$ cat src/rtl/finger_dance_core_pkg.sv
// Shared definitions for the finger-dance game engine: state codes,
// LFSR tap mask and default seed.
package finger_dance_core_pkg;

    typedef enum logic [2:0] {
        ST_IDLE = 3'd0,
        ST_GAP  = 3'd1,
        ST_WAIT = 3'd2,
        ST_OVER = 3'd3
    } state_e;

    // Fibonacci taps 16,14,13,11 expressed as bit positions 15,13,12,10
    localparam logic [15:0] LFSR_TAPS         = 16'hB400;
    localparam logic [15:0] LFSR_SEED_DEFAULT = 16'hACE1;

    function automatic logic [15:0] lfsr_next(input logic [15:0] s);
        return {s[14:0], ^(s & LFSR_TAPS)};
    endfunction

endpackage

$ cat src/rtl/finger_dance_lfsr.sv
// Free-running 16-bit Fibonacci LFSR; exposes the raw register state.
module finger_dance_lfsr
    import finger_dance_core_pkg::*;
#(
    parameter logic [15:0] SEED = LFSR_SEED_DEFAULT
) (
    input  logic        clk,
    input  logic        reset,
    output logic [15:0] state_o
);

    logic [15:0] lfsr_q;
    logic [15:0] lfsr_d;

    always_comb begin
        lfsr_d = lfsr_next(lfsr_q);
    end

    always_ff @(posedge clk) begin
        if (reset) begin
            lfsr_q <= SEED;
        end else begin
            lfsr_q <= lfsr_d;
        end
    end

    assign state_o = lfsr_q;

endmodule

$ cat src/rtl/finger_dance_core.sv
// Finger-dance game engine: random target lanes, response-window timing,
// hit/miss scoring, level-based speed-up and game-over after a miss limit.
module finger_dance_core
    import finger_dance_core_pkg::*;
#(
    parameter int          NUM_LANES   = 4,
    parameter int          LANE_W      = 4,
    parameter int          SCORE_W     = 8,
    parameter int          WINDOW_INIT = 25_000_000,
    parameter int          WINDOW_STEP = 2_500_000,
    parameter int          WINDOW_MIN  = 5_000_000,
    parameter int          GAP_CYCLES  = 5_000_000,
    parameter int          LEVEL_HITS  = 8,
    parameter int          MAX_MISSES  = 3,
    parameter logic [15:0] SEED        = LFSR_SEED_DEFAULT
) (
    input  logic               clk,
    input  logic               reset,
    input  logic               start,
    input  logic               key_valid,
    input  logic [LANE_W-1:0]  key_code,
    output logic               target_valid,
    output logic [LANE_W-1:0]  target_lane,
    output logic               hit_pulse,
    output logic               miss_pulse,
    output logic [SCORE_W-1:0] score,
    output logic [3:0]         misses,
    output logic [3:0]         level,
    output logic               game_over,
    output logic [2:0]         state
);

    localparam logic [31:0]       WIN_INIT   = 32'(WINDOW_INIT);
    localparam logic [31:0]       WIN_STEP   = 32'(WINDOW_STEP);
    localparam logic [31:0]       WIN_MIN    = 32'(WINDOW_MIN);
    localparam logic [32:0]       STEP_THR   = 33'(WINDOW_MIN) + 33'(WINDOW_STEP);
    localparam logic [31:0]       GAP_LOAD   = 32'(GAP_CYCLES - 1);
    localparam logic [31:0]       LANES32    = 32'(NUM_LANES);
    localparam logic [LANE_W:0]   LANE_LIMIT = (LANE_W + 1)'(NUM_LANES);
    localparam logic [LANE_W-1:0] LAST_LANE  = LANE_W'(NUM_LANES - 1);
    localparam int                HL_W       = (LEVEL_HITS > 1) ? $clog2(LEVEL_HITS) : 1;
    localparam logic [HL_W-1:0]   HL_LAST    = HL_W'(LEVEL_HITS - 1);
    localparam logic [3:0]        MISS_LIMIT = 4'(MAX_MISSES);

    state_e             state_q, state_d;
    logic [31:0]        cnt_q, cnt_d;
    logic [31:0]        window_q, window_d;
    logic [SCORE_W-1:0] score_q, score_d;
    logic [3:0]         misses_q, misses_d;
    logic [3:0]         level_q, level_d;
    logic [HL_W-1:0]    hits_q, hits_d;
    logic               target_valid_q, target_valid_d;
    logic [LANE_W-1:0]  target_lane_q, target_lane_d;
    logic               hit_q, hit_d;
    logic               miss_q, miss_d;

    logic [15:0]        lfsr_state;
    logic               unused_lfsr_hi;
    logic [LANE_W-1:0]  cand_lane;
    logic [LANE_W-1:0]  next_lane;
    logic               key_ok;

    finger_dance_lfsr #(
        .SEED(SEED)
    ) u_lfsr (
        .clk    (clk),
        .reset  (reset),
        .state_o(lfsr_state)
    );

    assign unused_lfsr_hi = ^lfsr_state[15:8];

    // target_lane_q doubles as the previous target for the anti-repeat rule
    always_comb begin
        cand_lane = LANE_W'({24'd0, lfsr_state[7:0]} % LANES32);
        next_lane = cand_lane;
        if (cand_lane == target_lane_q) begin
            next_lane = (cand_lane == LAST_LANE) ? '0 : cand_lane + LANE_W'(1);
        end
    end

    assign key_ok = key_valid && ({1'b0, key_code} < LANE_LIMIT);

    always_comb begin
        state_d        = state_q;
        cnt_d          = cnt_q;
        window_d       = window_q;
        score_d        = score_q;
        misses_d       = misses_q;
        level_d        = level_q;
        hits_d         = hits_q;
        target_valid_d = target_valid_q;
        target_lane_d  = target_lane_q;
        hit_d          = 1'b0;
        miss_d         = 1'b0;

        case (state_q)
            ST_IDLE, ST_OVER: begin
                if (start) begin
                    score_d        = '0;
                    misses_d       = '0;
                    level_d        = '0;
                    hits_d         = '0;
                    window_d       = WIN_INIT;
                    target_lane_d  = '0;
                    target_valid_d = 1'b0;
                    cnt_d          = GAP_LOAD;
                    state_d        = ST_GAP;
                end
            end

            ST_GAP: begin
                if (cnt_q == '0) begin
                    target_lane_d  = next_lane;
                    target_valid_d = 1'b1;
                    cnt_d          = window_q - 32'd1;
                    state_d        = ST_WAIT;
                end else begin
                    cnt_d = cnt_q - 32'd1;
                end
            end

            ST_WAIT: begin
                // a valid key wins over a same-cycle timer expiry
                if (key_ok) begin
                    if (key_code == target_lane_q) begin
                        hit_d = 1'b1;
                    end else begin
                        miss_d = 1'b1;
                    end
                end else if (cnt_q == '0) begin
                    miss_d = 1'b1;
                end else begin
                    cnt_d = cnt_q - 32'd1;
                end

                if (hit_d) begin
                    if (score_q != '1) begin
                        score_d = score_q + SCORE_W'(1);
                    end
                    if (hits_q == HL_LAST) begin
                        hits_d = '0;
                        if (level_q != 4'hF) begin
                            level_d = level_q + 4'd1;
                        end
                        window_d = ({1'b0, window_q} >= STEP_THR) ? window_q - WIN_STEP : WIN_MIN;
                    end else begin
                        hits_d = hits_q + HL_W'(1);
                    end
                end

                if (miss_d) begin
                    misses_d = misses_q + 4'd1;
                end

                if (hit_d || miss_d) begin
                    target_valid_d = 1'b0;
                    cnt_d          = GAP_LOAD;
                    state_d        = (miss_d && (misses_d == MISS_LIMIT)) ? ST_OVER : ST_GAP;
                end
            end

            default: begin
                state_d = ST_IDLE;
            end
        endcase
    end

    always_ff @(posedge clk) begin
        if (reset) begin
            state_q        <= ST_IDLE;
            cnt_q          <= '0;
            window_q       <= WIN_INIT;
            score_q        <= '0;
            misses_q       <= '0;
            level_q        <= '0;
            hits_q         <= '0;
            target_valid_q <= 1'b0;
            target_lane_q  <= '0;
            hit_q          <= 1'b0;
            miss_q         <= 1'b0;
        end else begin
            state_q        <= state_d;
            cnt_q          <= cnt_d;
            window_q       <= window_d;
            score_q        <= score_d;
            misses_q       <= misses_d;
            level_q        <= level_d;
            hits_q         <= hits_d;
            target_valid_q <= target_valid_d;
            target_lane_q  <= target_lane_d;
            hit_q          <= hit_d;
            miss_q         <= miss_d;
        end
    end

    assign target_valid = target_valid_q;
    assign target_lane  = target_lane_q;
    assign hit_pulse    = hit_q;
    assign miss_pulse   = miss_q;
    assign score        = score_q;
    assign misses       = misses_q;
    assign level        = level_q;
    assign game_over    = (state_q == ST_OVER);
    assign state        = state_q;

endmodule
$ cat config.mk
export PLATFORM = ihp-sg13g2
export DESIGN_NAME = finger_dance_core
export DESIGN_NICKNAME = d
export VERILOG_FILES = /design/src/rtl/finger_dance_core_pkg.sv /design/src/rtl/finger_dance_lfsr.sv /design/src/rtl/finger_dance_core.sv
export SDC_FILE = /design/constraint.sdc
export NUM_CORES = 1
export LEC_CHECK = 0
export BUFFER_PORTS_ARGS = -buffer_cell sg13g2_buf_2
export CAP_MARGIN = 25
export CORE_MARGIN = 22
export CORE_UTILIZATION = 50
export DETAILED_ROUTE_END_ITERATION = 10
export HOLD_SLACK_MARGIN = 0.02
export PLACE_DENSITY = 0.72
export SLEW_MARGIN = 20
export SYNTH_ARGS = -nofsm -noshare
export SYNTH_HDL_FRONTEND = slang
export SYNTH_SLANG_ARGS = --single-unit
$ cat constraint.sdc
create_clock -name clk -period 3.8 [get_ports clk]
set_input_delay 0.19 -clock clk [delete_from_list [all_inputs] [get_ports clk]]
set_output_delay 0.19 -clock clk [all_outputs]
set_load 0.01 [all_outputs]
$ cat ihp-sg13g2_excerpts/config.mk
# Excerpt of ihp-sg13g2/config.mk
# The design's config.mk overrides what is set with ?=.
export DONT_USE_CELLS += \
sg13g2_lgcp_1 \
sg13g2_sighold \
sg13g2_slgcp_1 \
sg13g2_dfrbp_2
export MIN_ROUTING_LAYER    ?= Metal2
export MAX_ROUTING_LAYER    ?= Metal5
$ cat ihp-sg13g2_excerpts/tech.lef
# Excerpt of ihp-sg13g2/lef/sg13g2_tech.lef
LAYER Metal2
  TYPE ROUTING ;
  DIRECTION VERTICAL ;
  PITCH 0.48 ;
  WIDTH 0.20 ;
END Metal2
LAYER Metal3
  TYPE ROUTING ;
  DIRECTION HORIZONTAL ;
  PITCH 0.42 ;
  WIDTH 0.20 ;
END Metal3
LAYER Metal4
  TYPE ROUTING ;
  DIRECTION VERTICAL ;
  PITCH 0.48 ;
  WIDTH 0.20 ;
END Metal4
LAYER Metal5
  TYPE ROUTING ;
  DIRECTION HORIZONTAL ;
  PITCH 0.42 ;
  WIDTH 0.20 ;
END Metal5
# Excerpt of ihp-sg13g2/lef/sg13g2_stdcell.lef
SITE CoreSite
  CLASS CORE ;
  SIZE 0.48 BY 3.78 ;
END CoreSite
$ cat ihp-sg13g2_excerpts/setRC.tcl
# Excerpt of ihp-sg13g2/setRC.tcl
# Resistance in kohm and capacitance in pF, per um of wire. Final timing uses extracted values instead.
set_layer_rc -layer Metal2 -resistance 2.53519E-03 -capacitance 1.69121E-04
set_layer_rc -layer Metal3 -resistance 1.54329E-03 -capacitance 1.82832E-04
set_layer_rc -layer Metal4 -resistance 6.31424E-04 -capacitance 1.66454E-04
set_layer_rc -layer Metal5 -resistance 6.84051E-04 -capacitance 8.57431E-05
set_wire_rc -signal -resistance 2.07259E-03 -capacitance 1.73072E-04
set_wire_rc -clock -resistance 2.48603E-03 -capacitance 1.44812E-04
$ cat ihp-sg13g2_excerpts/cells.lib
/* An excerpt, not the whole library; the values are those that the flow read. Cells: for some kinds
   of gate, the type with the most instances after synthesis of run 1. It also covers part of the
   worst setup path after synthesis of run 1. Delay tables are given for some arcs of that path.
   Other cells, attributes and tables are omitted. */
/* ihp-sg13g2/lib/sg13g2_stdcell_typ_1p20V_25C.lib */
library (sg13g2_stdcell_typ_1p20V_25C) {
  delay_model : table_lookup;
  capacitive_load_unit (1,pf);
  leakage_power_unit : "1pW";
  time_unit : "1ns";
  voltage_unit : "1V";
  nom_temperature : 25;
  nom_voltage : 1.2;
  operating_conditions (sg13g2_stdcell_typ_1p20V_25C) {
    process : 1;
    temperature : 25;
    voltage : 1.2;
  }
  lu_table_template (TIMING_DELAY_7x7ds1) {
    variable_1 : input_net_transition;
    variable_2 : total_output_net_capacitance;
  }
  cell (sg13g2_a21oi_1) {
    area : 9.072;
    cell_leakage_power : 114.477;
    pin (Y) {
      direction : "output";
      function : "!((A1*A2)+B1)";
      max_capacitance : 0.3;
    }
    pin (A1) {
      direction : "input";
      capacitance : 0.00301392;
    }
    pin (A2) {
      direction : "input";
      capacitance : 0.00304949;
    }
    pin (B1) {
      direction : "input";
      capacitance : 0.00287829;
    }
  }
  cell (sg13g2_buf_8) {
    area : 23.5872;
    pin (X) {
      direction : "output";
      function : "A";
      max_capacitance : 2.4;
      timing () {
        related_pin : "A";
        timing_sense : positive_unate;
        timing_type : combinational;
        cell_fall (TIMING_DELAY_7x7ds1) {
          index_1 ("0.0186, 0.0966, 0.174, 0.3294, 0.6408, 1.263, 2.5074");
          index_2 ("0.001, 0.1872, 0.312, 0.5184, 0.864, 1.44, 2.4");
          values ( \
            "0.0630408, 0.128584, 0.164302, 0.222447, 0.319423, 0.480942, 0.749679", \
            "0.100198, 0.166951, 0.202729, 0.260967, 0.357986, 0.519298, 0.787991", \
            "0.124937, 0.193854, 0.229647, 0.287936, 0.384826, 0.546217, 0.814808", \
            "0.160674, 0.234479, 0.270332, 0.328381, 0.425315, 0.58644, 0.855168", \
            "0.209615, 0.292884, 0.329405, 0.386781, 0.483137, 0.643491, 0.912004", \
            "0.270826, 0.368124, 0.405768, 0.465241, 0.5607, 0.720198, 0.98756", \
            "0.347584, 0.465706, 0.509064, 0.569767, 0.666411, 0.82741, 1.09411" \
          );
        }
      }
    }
    pin (A) {
      direction : "input";
      capacitance : 0.00856578;
    }
  }
  cell (sg13g2_dfrbpq_1) {
    area : 48.9888;
    cell_leakage_power : 510.516;
    pin (Q) {
      direction : "output";
      function : "IQ";
      max_capacitance : 0.3;
    }
    pin (CLK) {
      direction : "input";
      capacitance : 0.00276968;
    }
    pin (D) {
      direction : "input";
      capacitance : 0.00141962;
    }
    pin (RESET_B) {
      direction : "input";
      capacitance : 0.00508666;
    }
    ff (IQ,IQN) {
      clear : "RESET_B'";
      clocked_on : "CLK";
      next_state : "D";
    }
  }
  cell (sg13g2_nor4_2) {
    area : 21.7728;
    pin (Y) {
      direction : "output";
      function : "!(A+B+C+D)";
      max_capacitance : 0.6;
      timing () {
        related_pin : "C";
        timing_sense : negative_unate;
        timing_type : combinational;
        cell_rise (TIMING_DELAY_7x7ds1) {
          index_1 ("0.0186, 0.0966, 0.174, 0.3294, 0.6408, 1.263, 2.5074");
          index_2 ("0.001, 0.0468, 0.078, 0.1296, 0.216, 0.36, 0.6");
          values ( \
            "0.0914896, 0.366506, 0.550948, 0.855455, 1.36546, 2.2153, 3.6316", \
            "0.115165, 0.392629, 0.577629, 0.883228, 1.39341, 2.24354, 3.6603", \
            "0.13108, 0.416917, 0.602156, 0.908036, 1.41844, 2.26848, 3.6865", \
            "0.153907, 0.466131, 0.653109, 0.959166, 1.47017, 2.32141, 3.73868", \
            "0.184139, 0.555214, 0.753106, 1.06475, 1.57717, 2.42881, 3.84633", \
            "0.230443, 0.693614, 0.92144, 1.25852, 1.78741, 2.64101, 4.05772", \
            "0.308915, 0.898428, 1.17894, 1.57503, 2.16212, 3.05847, 4.48963" \
          );
        }
      }
    }
    pin (A) {
      direction : "input";
      capacitance : 0.00575888;
    }
    pin (B) {
      direction : "input";
      capacitance : 0.00571716;
    }
    pin (C) {
      direction : "input";
      capacitance : 0.00567206;
    }
    pin (D) {
      direction : "input";
      capacitance : 0.00553397;
    }
  }
  cell (sg13g2_o21ai_1) {
    area : 9.072;
    cell_leakage_power : 126.64;
    pin (Y) {
      direction : "output";
      function : "!((A1+A2)*B1)";
      max_capacitance : 0.3;
    }
    pin (A1) {
      direction : "input";
      capacitance : 0.00337155;
    }
    pin (A2) {
      direction : "input";
      capacitance : 0.0033406;
    }
    pin (B1) {
      direction : "input";
      capacitance : 0.00320963;
    }
  }
}
======== Use of the excerpt's cells after synthesis of run 1 ========
cells by type
  library cell                   number  area of all instances (sq um)
  dfrbpq_1                       101     4947.9
  a21oi_1                        91      825.6
  o21ai_1                        90      816.5
  nor4_2                         3       65.3
  buf_8                          2       47.2
  types not in the excerpt (29)  525     4941.7
  all cells                      812     11644.1

======== Slew, load and delay along the worst setup path after synthesis of run 1 ========
OpenSTA, ideal clock, no wires.
start of the path
  path kind ............................... flip-flop to flip-flop
  clock arrival at the launching flip-flop .. 0.0000 ns
arc by arc
  library cell  timing arc  edge in and out  input slew (ns)  load (pF)  cell delay (ns)
  dfrbpq_1      CLK -> Q    rise -> fall     0.0000           0.0084     0.1635
  buf_8         A -> X      fall -> fall     0.0358           0.0209     0.0782
  or3_1         A -> X      fall -> fall     0.0240           0.0036     0.1434
  buf_4         A -> X      fall -> fall     0.0361           0.0147     0.0803
  or4_1         B -> X      fall -> fall     0.0269           0.0036     0.1940
  buf_4         A -> X      fall -> fall     0.0439           0.0236     0.0904
  nor4_2        C -> Y      fall -> rise     0.0336           0.0306     0.2740
  a21o_1        A2 -> X     rise -> rise     0.3135           0.0087     0.2005
  buf_8         A -> X      rise -> rise     0.0551           0.0186     0.0805
  nand4_1       D -> Y      rise -> fall     0.0245           0.0030     0.1012
  a22oi_1       A2 -> Y     fall -> rise     0.0820           0.0014     0.0883
end of the path
  arrival time ............................ 1.4941 ns
  required time ........................... 3.6722 ns
  path slack .............................. 2.1781 ns

==> impl_metrics.py, run 1 <==
metrics = {
    "finish": {
        "antenna_cells": 0,
        "utilization_pct": 57.4,
        "syn2layout_area_growth_pct": 13.4,
        "final_area_um2": 13200,
        "drive_above_1_share_pct": 5.82,
        "finalNetCount": 944,
    },
    "logic_synthesis": {
        "synth_top_area_share_pct": 42.5,
        "ys_seq_area_share_pct": 42.5,
        "synthCells": 812,
        "syn_area_um2": 11600,
        "synth_area_leader_cell": "dfrbpq_1",
        "yosysWarnings": 1,
        "avgSynthCellArea_um2": 14.3,
        "ys_top_cells_by_area": "dfrbpq_1 42%, a21oi_1 7.1%, o21ai_1 7.0%",
        "synth-seq-cells": 101,
        "synth_ff_type": "dfrbpq_1",
        "ys_types": 34,
    },
    "critical_path": {
        "critPathLaunchType": "flop",
        "cp_max_fo": 8,
        "worst-setup-path-type": "flop to flop",
        "endpoint_kind": "flop",
        "required_ps": 3940,
        "cp.arrival_ps": 2290,
    },
    "global_route": {
        "grt_usage_pct": 8.05,
        "grt-ovfl-total": 0,
        "grt_max_degree": 17,
        "grt_pass1_wl_um": 36500,
        "antenna_found_initial": 0,
        "grt_pass1_vias": 5872,
    },
    "cts": {
        "hold_buffers": 0,
        "cts.sinks": 101,
        "cts_tree": "built",
        "htree_levels": 4,
        "cts_resized": 0,
        "cts_buffers": 17,
        "clock_latency_ps": 300,
        "postCtsSetupBuffers": 0,
        "cts.reportedPaths.clkPinSlew_ps": 30,
        "cts_max_path_buffers": 2,
        "root_buffer": "buf_8",
    },
    "detailed_routing": {
        "wl_metal3_um": 10200,
        "wl_metal2_um": 11700,
        "firstDrtPassIters": 4,
        "drt.antenna.violating_nets": 0,
        "top_layer_used": "Metal5",
        "wl_um": 23100,
        "wl_metal4_um": 1150,
        "num_vias": 6141,
        "wl_per_cell_um": 24.4,
        "drc_errors": 0,
        "drt_iter0_drc": 489,
        "vias_per_cell": 6.50,
    },
    "timing": {
        "tightest_slew_ps": 463,
        "setup_violations": 0,
        "rsz0062_at_grt": "no",
        "finalSetupTns_ps": 0,
        "period_share_pct": 56.5,
        "drv_fanout": 1,
        "final-hold-violation-count": 0,
        "skew_ps": 3.57,
        "slew_headroom_pct": 81.6,
        "period_needed_ps": 2150,
        "slew_viol_final": 0,
        "fmax_mhz": 466,
    },
    "die": {
        "rows": 40,
        "num_io_pins": 35,
        "num_tap_cells": 0,
        "die_h_um": 197,
        "core_area_um2": 23000,
        "die_w_um": 197,
        "initial_utilization_pct": 50.6,
        "die-area_um2": 38700,
    },
    "power": {
        "p_leak_nw": 665,
        "power_density_nw_per_um2": 200,
        "ir_drop_mv": 3.93,
    },
    "place": {
        "dp_hpwl_um": 17700,
        "port_buffers": 31,
        "place.gp.congestion": 0.495,
        "placed_area_um2": 12400,
    },
    "status": {
        "status": "complete, but fails checks",
        "failed_checks": "fanout limit",
    },
    "job": {
        "max_cap_viol_count": 0,
    },
    "min_path": {
        "hp-class": "input pin to flop",
    },
}
metrics by stage:
step	instances	setup slack [ps]	total power [W]	hold slack, ps
final	945	1650	0.00265	203
after global routing	945	1530	0.00273	213
after CTS	945	1690	0.00266	185
after detailed placement	917	1690	0.00169	250
after global placement	917	1700	0.00169	248
after floorplan	914	2180	0.00164	246
cell usage in the layout, fill, tap and decap left out, drive strengths merged, types with 12 or more instances in the layout:
cell type and count:
a21o 17, a21oi 91, a221oi 13, a22oi 20, and2 12, buf 95, dfrbpq 101, inv 48
nand2 44, nand2b 13, nand3 30, nand4 14, nor2 53, nor2b 24, nor3 56, nor4 30
o21ai 90, or2 19, or3 13, tiehi 101, xnor2 14
flip-flops by register name (all words and copies together), names as in the netlist:
name            flops
misses              4
level               4
cnt_q              32
target_lane         2
miss_pulse          1
window_q           27
hits_q              3
state               2
hit_pulse           1
u_lfsr.state_o     16
score               8
target_valid        1
logic make-up after synthesis:
family,synth area share (%)
DFF,42.5
muxes,0.156
xor gates and xnor gates,2.62
AOI/OAI and AO/OA,19.4
other,0.125
buffers and inverters,6.97
and+or+nand+nor,28.2
layout make-up:
type	count	area (um^2)
Fill cell	1309	9800
Multi-Input combinational cell	597	5870
Sequential cell	101	4950
Tie cell	104	755
Clock buffer	17	749
Timing Repair Buffer	78	622
Inverter	37	201
Clock inverter	11	59.9
routing by layer:
layer   track usage (%)  vias to the layer above
Metal5                0                        -
Metal4           0.0230                       11
Metal3             12.7                      222
Metal2             20.3                     2794
Metal1                -                     3114
power by group:
part	switching (W)	internal, W
clock network	0.000323	0.000639
registers	0.0000204	0.00146
logic	0.000140	0.0000651
total	0.000484	0.00216
cells in the mapped netlist (20+ instances only):
| cell type | count |
|---|---|
| nand2_1 | 44 |
| nor3_1 | 54 |
| a21oi_1 | 91 |
| buf_1 | 61 |
| nor2b_1 | 24 |
| a22oi_1 | 20 |
| inv_1 | 37 |
| nand3_1 | 30 |
| nor4_1 | 27 |
| o21ai_1 | 90 |
| dfrbpq_1 | 101 |
| nor2_1 | 51 |
path summary, 6_finish.rpt:
kind,from,to,slack [ps],depth (start not counted)
min reg2reg,u_lfsr.state_o[7],u_lfsr.state_o[8],260,1
max,cnt_q[28],cnt_q[8],1650,6
min,key_valid,hit_pulse,200,3
max reg2reg,cnt_q[28],cnt_q[8],1650,6
worst max-delay path: stages (launching register included):
cell	delay (ps)
dfrbpq_1	220
or4_1	340
nor3_1	370
nand3_1	470
nand2_1	310
o21ai_1	90
a221oi_1	190
(Power assumes the default switching activity.)
==> inputs of run 2 (changes only) <==
--- a/config.mk
+++ b/config.mk
@@ -5,13 +5,14 @@
 export SDC_FILE = /design/constraint.sdc
 export NUM_CORES = 1
 export LEC_CHECK = 0
+export ABC_AREA = 1
 export BUFFER_PORTS_ARGS = -buffer_cell sg13g2_buf_2
 export CAP_MARGIN = 25
 export CORE_MARGIN = 22
 export CORE_UTILIZATION = 50
 export DETAILED_ROUTE_END_ITERATION = 10
 export HOLD_SLACK_MARGIN = 0.02
-export PLACE_DENSITY = 0.72
+export PLACE_DENSITY = 0.75
 export SLEW_MARGIN = 20
 export SYNTH_ARGS = -nofsm -noshare
 export SYNTH_HDL_FRONTEND = slang
==> constraint.sdc (replaced) <==
create_clock -name clk -period 1.8 [get_ports clk]
set_input_delay 0.09 -clock clk [delete_from_list [all_inputs] [get_ports clk]]
set_output_delay 0.09 -clock clk [all_outputs]
set_load 0.01 [all_outputs]
==> impl_metrics.py, run 2 <==
metrics = {
    "timing": {
        "slew_viol_final": 0,
        "rsz0062_at_grt": "yes",
        "tightest_slew_ps": 314,
        "skew_ps": 16.1,
        "slew_headroom_pct": 87.5,
        "setup_violations": 42,
        "drv_fanout": 1,
        "period_share_pct": 118,
        "worst_slack_ps": -322,
        "final-hold-violation-count": 0,
        "period_needed_ps": 2120,
        "fmax_mhz": 471,
        "finalSetupTns_ps": -11610,
    },
    "detailed_routing": {
        "drt_iter0_drc": 357,
        "wl_um": 21200,
        "firstDrtPassIters": 5,
        "num_vias": 5508,
        "vias_per_cell": 5.64,
        "drc_errors": 0,
        "wl_per_cell_um": 21.7,
        "drt.antenna.violating_nets": 0,
    },
    "critical_path": {
        "path_buf_inv": 3,
        "path_cells": "nor2_2 > nand4_1 > nor3_2 > nand3_1 > nor3_2 > nand3_1 > nor3_2 > nand3_1 > nor3_2 > nand3_1 > buf_4 > nand3_1 > nand2_2 > buf_8 > buf_16 > a22oi_1 > a21oi_1",
        "cp_top_family": "simple AND/OR/NAND/NOR gates",
        "cpPeakStageDelay_ps": 180,
        "cp_max_fo": 8,
        "endpoint_kind": "flop",
        "required_ps": 1970,
        "worst-setup-path-type": "flop to flop",
        "reg2reg_slack_ps": -320,
        "reg2reg_to": "cnt_q[27]",
        "timing.rr.start": "cnt_q[0]",
        "cp.arrival_ps": 2300,
        "crit_slowest_cell": "dfrbpq_2",
        "crit_top_cell": "nand3_1",
        "reg2reg_depth": 17,
        "critPathLaunchType": "flop",
    },
    "place": {
        "placed_area_um2": 12000,
        "dp_hpwl_um": 15800,
        "place.gp.congestion": 0.513,
        "dp.cells": 919,
        "port_buffers": 31,
    },
    "die": {
        "core_area_um2": 19900,
        "die-area_um2": 35000,
        "num_tap_cells": 0,
        "initial_utilization_pct": 51.3,
        "rows": 37,
        "die_w_um": 187,
        "die_h_um": 187,
        "num_io_pins": 35,
    },
    "logic_synthesis": {
        "avgSynthCellArea_um2": 14.9,
        "synth_top_area_share_pct": 48.4,
        "synthCells": 688,
        "syn_area_um2": 10200,
        "yosysWarnings": 1,
        "synth_area_leader_cell": "dfrbpq_1",
        "synth-seq-cells": 101,
        "ys_types": 33,
        "synthTopCellsByCount": "101 x dfrbpq_1, 84 x inv_1, 77 x nand2_1, 71 x a21oi_1, 64 x nor2_1",
        "yosysMostFrequentCell": "dfrbpq_1",
        "synth_ff_type": "dfrbpq_1",
        "ys_top_cells_by_area": "dfrbpq_1 48%, a21oi_1 6.3%, xnor2_1 5.5%",
        "ys_seq_area_share_pct": 48.4,
    },
    "global_route": {
        "grt_pass1_wl_um": 33600,
        "grt_usage_pct": 8.37,
        "grt-ovfl-total": 0,
        "grt_pass1_vias": 5431,
        "grt_max_degree": 17,
        "antenna_found_initial": 0,
    },
    "finish": {
        "final_area_um2": 13400,
        "top_register": "cnt_q",
        "layout_commonest_cell": "buf_1",
        "syn2layout_area_growth_pct": 31.6,
        "finalNetCount": 976,
        "instances_no_fill": 977,
        "drive_above_1_share_pct": 16.6,
        "antenna_cells": 0,
        "mostFrequentLayoutCells": "130 x buf_1, 101 x tiehi, 100 x dfrbpq_1, 84 x inv_1, 62 x o21ai_1",
        "largest_reg_flops": 32,
    },
    "status": {
        "status": "complete, but fails checks",
        "failed_checks": "fanout limit, setup timing",
    },
    "power": {
        "p_int_w": 0.00587,
        "p_sw_share_pct": 28.0,
        "netSwitchingPower_w": 0.00228,
        "power_frac_comb_pct": 29.8,
        "p_leak_nw": 492,
        "seqPwrFrac_pct": 45.2,
        "ir_drop_mv": 13.9,
        "pwr-share-clk_pct": 25.0,
        "power_density_nw_per_um2": 606,
    },
    "cts": {
        "clock_latency_ps": 310,
        "cts_tree": "built",
        "cts_buffers": 17,
        "cts.sinks": 101,
        "htree_levels": 4,
        "cts.reportedPaths.clkPinSlew_ps": 30,
        "cts_max_path_buffers": 2,
        "root_buffer": "buf_8",
    },
    "min_path": {
        "hold_start": "start",
        "hp-class": "input pin to flop",
        "min_to": "cnt_q[27]",
        "hold_depth": 5,
    },
    "job": {
        "max_cap_viol_count": 0,
    },
}
-- run 2: cell types whose count changed after synthesis, sizes merged, moves of 25 or more --
cell	delta
inv	+48
buf	-46
nand2	+37
nor3	-37
o21ai	-28
nor4	-25
xnor2	+25
-- run 2: layer usage --
layer | vias to the layer above | track usage [%] | wire length, um
Metal1 | 2826 | - | -
Metal4 | 4 | 0.380 | 1070
Metal3 | 204 | 12.1 | 8380
Metal2 | 2474 | 22.2 | 11700
Metal5 | - | 0 | 21
-- run 2: power groups by stage --
stage	logic (W)	registers [W]	clock network (W)
finish	0.00243	0.00368	0.00204
global route	0.00266	0.00372	0.00215
CTS	0.00224	0.00368	0.00206
detailed placement	0.00195	0.00370	0
global placement	0.00190	0.00369	0
floorplan	0.00128	0.00368	0
-- run 2: worst max path at each step --
stage / start / endpoint / slack, ps / cells past startpoint
2_1_floorplan: cnt_q[0] / cnt_q[5] / -450 / 17
3_3_place_gp: cnt_q[0] / cnt_q[21] / -280 / 16
3_5_place_dp: cnt_q[4] / cnt_q[29] / -340 / 18
4_1_cts: cnt_q[0] / target_valid / -300 / 18
5_1_grt: cnt_q[0] / target_valid / -570 / 18
6_report: cnt_q[0] / cnt_q[27] / -320 / 17
-- run 2: timing repair --
action	4_1_cts	5_1_grt
hold buffers	1	0
pin swaps	15	31
gates resized for setup	42	43
hold endpoints to repair	2	0
setup endpoints to repair	51	71
setup buffers	18	16
-- run 2: layout make-up --
class	instances	area (um^2)
clock buffers	17	749
clock inverters	11	59.9
fillers	975	6490
inverters	85	492
multi-input cells	471	4740
flip-flops and latches	101	4950
tie cells	104	755
repair buffers	188	1700
-- run 2: kinds of logic (layout without fill, tap and decap cells) --
logic type             after synthesis  count (layout)  synth area share, %
AO/OA/AOI/OAI                      172             172                 16.5
XOR/XNOR                            49              49                 6.96
buffers and inverters              114             301                 7.39
flip-flops                         101             101                 48.4
other                                2             104                0.142
AND/OR/NAND/NOR                    250             250                 20.6
-- run 2: tightest hold or removal path, delay by kind of cell --
family                 cells  cell delay, ps
AO/OA/AOI/OAI              1              60
buffers and inverters      2             210
AND/OR/NAND/NOR            2             110
-- run 2: per-stage QoR --
stage | setup slack [ps] | util, % | total power [W] | hold slack (ps)
after detailed placement | -343 | 60.2 | 0.00565 | 253
after global routing | -568 | 67.4 | 0.00853 | 227
after CTS | -302 | 66.1 | 0.00798 | 180
after floorplan | -446 | - | 0.00496 | 246
after global placement | -277 | 60.2 | 0.00559 | 252
final | -322 | 67.4 | 0.00815 | 211
==> inputs of run 3 (changes only) <==
--- a/config.mk
+++ b/config.mk
@@ -10,9 +10,11 @@
 export CAP_MARGIN = 25
 export CORE_MARGIN = 22
 export CORE_UTILIZATION = 50
+export CTS_CLUSTER_DIAMETER = 120
 export DETAILED_ROUTE_END_ITERATION = 10
 export HOLD_SLACK_MARGIN = 0.02
 export PLACE_DENSITY = 0.75
+export SKIP_CTS_REPAIR_TIMING = 1
 export SLEW_MARGIN = 20
 export SYNTH_ARGS = -nofsm -noshare
 export SYNTH_HDL_FRONTEND = slang
==> impl_metrics.py, run 3 (synthesis results as in run 2) <==
metrics = {
    "die": {
        "core_area_um2": 19900,
        "initial_utilization_pct": 51.3,
        "die_w_um": 187,
        "die_h_um": 187,
        "num_tap_cells": 0,
        "die-area_um2": 35000,
        "rows": 37,
        "num_io_pins": 35,
    },
    "detailed_routing": {
        "vias_per_cell": 5.66,
        "drt_iter0_drc": 369,
        "firstDrtPassIters": 5,
        "wl_per_cell_um": 21.7,
        "num_vias": 5488,
        "wl_um": 21000,
        "drt.antenna.violating_nets": 0,
        "drc_errors": 0,
    },
    "critical_path": {
        "cp.arrival_ps": 2280,
        "crit_top_cell": "nand3_1",
        "path_cells": "nor2_2 > nand4_1 > nor3_2 > nand3_1 > nor3_2 > nand3_1 > nor3_2 > nand3_1 > nor3_2 > nand3_1 > buf_4 > nand3_1 > nand2_2 > buf_8 > buf_16 > a221oi_1",
        "reg2reg_slack_ps": -330,
        "timing.rr.start": "cnt_q[0]",
        "reg2reg_depth": 16,
        "worst-setup-path-type": "flop to flop",
        "cp_max_fo": 8,
        "critPathLaunchType": "flop",
        "reg2reg_to": "cnt_q[9]",
        "crit_slowest_cell": "dfrbpq_2",
        "crit_start": "cnt_q[0]",
        "endpoint": "cnt_q[9]",
        "required_ps": 1950,
        "endpoint_kind": "flop",
        "cpPeakStageDelay_ps": 180,
    },
    "power": {
        "ir_drop_mv": 16.0,
        "pwr-share-clk_pct": 25.2,
        "p_leak_nw": 494,
        "netSwitchingPower_w": 0.00225,
        "power_density_nw_per_um2": 604,
        "power_frac_comb_pct": 29.3,
        "p_int_w": 0.00584,
        "p_sw_share_pct": 27.8,
        "seqPwrFrac_pct": 45.5,
    },
    "global_route": {
        "grt_pass1_wl_um": 32600,
        "grt-ovfl-total": 0,
        "grt_usage_pct": 8.11,
        "grt_pass1_vias": 5288,
        "antenna_found_initial": 0,
        "grt_max_degree": 17,
    },
    "timing": {
        "slew_viol_final": 0,
        "worst_slack_ps": -328,
        "period_needed_ps": 2130,
        "setup_violations": 47,
        "period_share_pct": 118,
        "finalSetupTns_ps": -12470,
        "drv_fanout": 1,
        "rsz0062_at_grt": "yes",
        "final-hold-violation-count": 0,
        "tightest_slew_ps": 285,
        "slew_headroom_pct": 88.6,
        "skew_ps": 5.90,
        "fmax_mhz": 470,
    },
    "finish": {
        "regArea_um2": 4950,
        "drive_above_1_share_pct": 16.6,
        "syn2layout_area_growth_pct": 31.1,
        "top_register": "cnt_q",
        "layout_commonest_cell": "buf_1",
        "final.fill_count": 983,
        "antenna_cells": 0,
        "instances_no_fill": 969,
        "largest_reg_flops": 32,
        "multiInputGateArea_um2": 4750,
        "finalNetCount": 968,
        "mostFrequentLayoutCells": "124 x buf_1, 101 x tiehi, 100 x dfrbpq_1, 83 x inv_1, 62 x o21ai_1",
    },
    "cts": {
        "cts.sinks": 101,
        "htree_levels": 4,
        "cts_max_path_buffers": 2,
        "cts_buffers": 17,
        "cts.reportedPaths.clkPinSlew_ps": 30,
        "root_buffer": "buf_8",
        "cts_tree": "built",
        "clock_latency_ps": 300,
    },
    "min_path": {
        "hold_depth": 5,
        "hp-class": "input pin to flop",
        "hold_start": "start",
    },
    "place": {
        "port_buffers": 31,
        "dp_hpwl_um": 15800,
        "dp.cells": 919,
        "place.gp.congestion": 0.513,
    },
    "status": {
        "status": "complete, but fails checks",
        "failed_checks": "fanout limit, setup timing",
    },
    "job": {
        "max_cap_viol_count": 0,
    },
}
[run 3: changes by cell type in the layout (fill, tap and decap cells not counted), sizes merged]
cell and change:
buf -8
[run 3: worst max-delay path, delay by kind of cell (launching register included)]
kind | cells | cell delay [ps]
and+or+nand+nor | 12 | 1340
buffers and inverters | 3 | 310
DFF | 1 | 180
AOI/OAI and AO/OA | 1 | 130
[run 3: worst min-delay path by stage]
stage                               endpoint
after global placement    u_lfsr.state_o[12]
final                              cnt_q[27]
after detailed placement  u_lfsr.state_o[12]
after floorplan           u_lfsr.state_o[12]
after CTS                           level[2]
after global routing               cnt_q[26]
[run 3: per-stage QoR]
step	total power (W)	cell area (um^2)	setup WS (ps)	hold WS (ps)	util, %
final	0.00809	13400	-328	205	67.2
after global routing	0.00847	13400	-554	218	67.2
after floorplan	0.00496	11000	-446	246	-
after detailed placement	0.00565	12000	-343	253	60.2
after global placement	0.00559	12000	-277	252	60.2
after CTS	0.00770	12800	-402	-23.8	64.2
[run 3: cell type report]
class	count	share of cell area, %
clock buffers	17	5.59
repair buffers	180	12.3
inverters	85	3.68
multi-input cells	471	35.4
tie cells	104	5.63
clock inverters	11	0.447
flip-flops and latches	101	36.9
[run 3: power groups by stage]
stage               clock network [W]  logic, W  registers [W]
finish                        0.00204   0.00237        0.00368
global route                  0.00215   0.00261        0.00372
CTS                           0.00206   0.00197        0.00368
detailed placement                  0   0.00195        0.00370
global placement                    0   0.00190        0.00369
floorplan                           0   0.00128        0.00368
[run 3: per-layer routing]
metal	routed length (um)	GRT usage [%]	share of wire (%)
Metal3	8380	12.0	40
Metal4	1100	0.223	5.2
Metal2	11600	21.4	55
Metal5	3	0	0.014
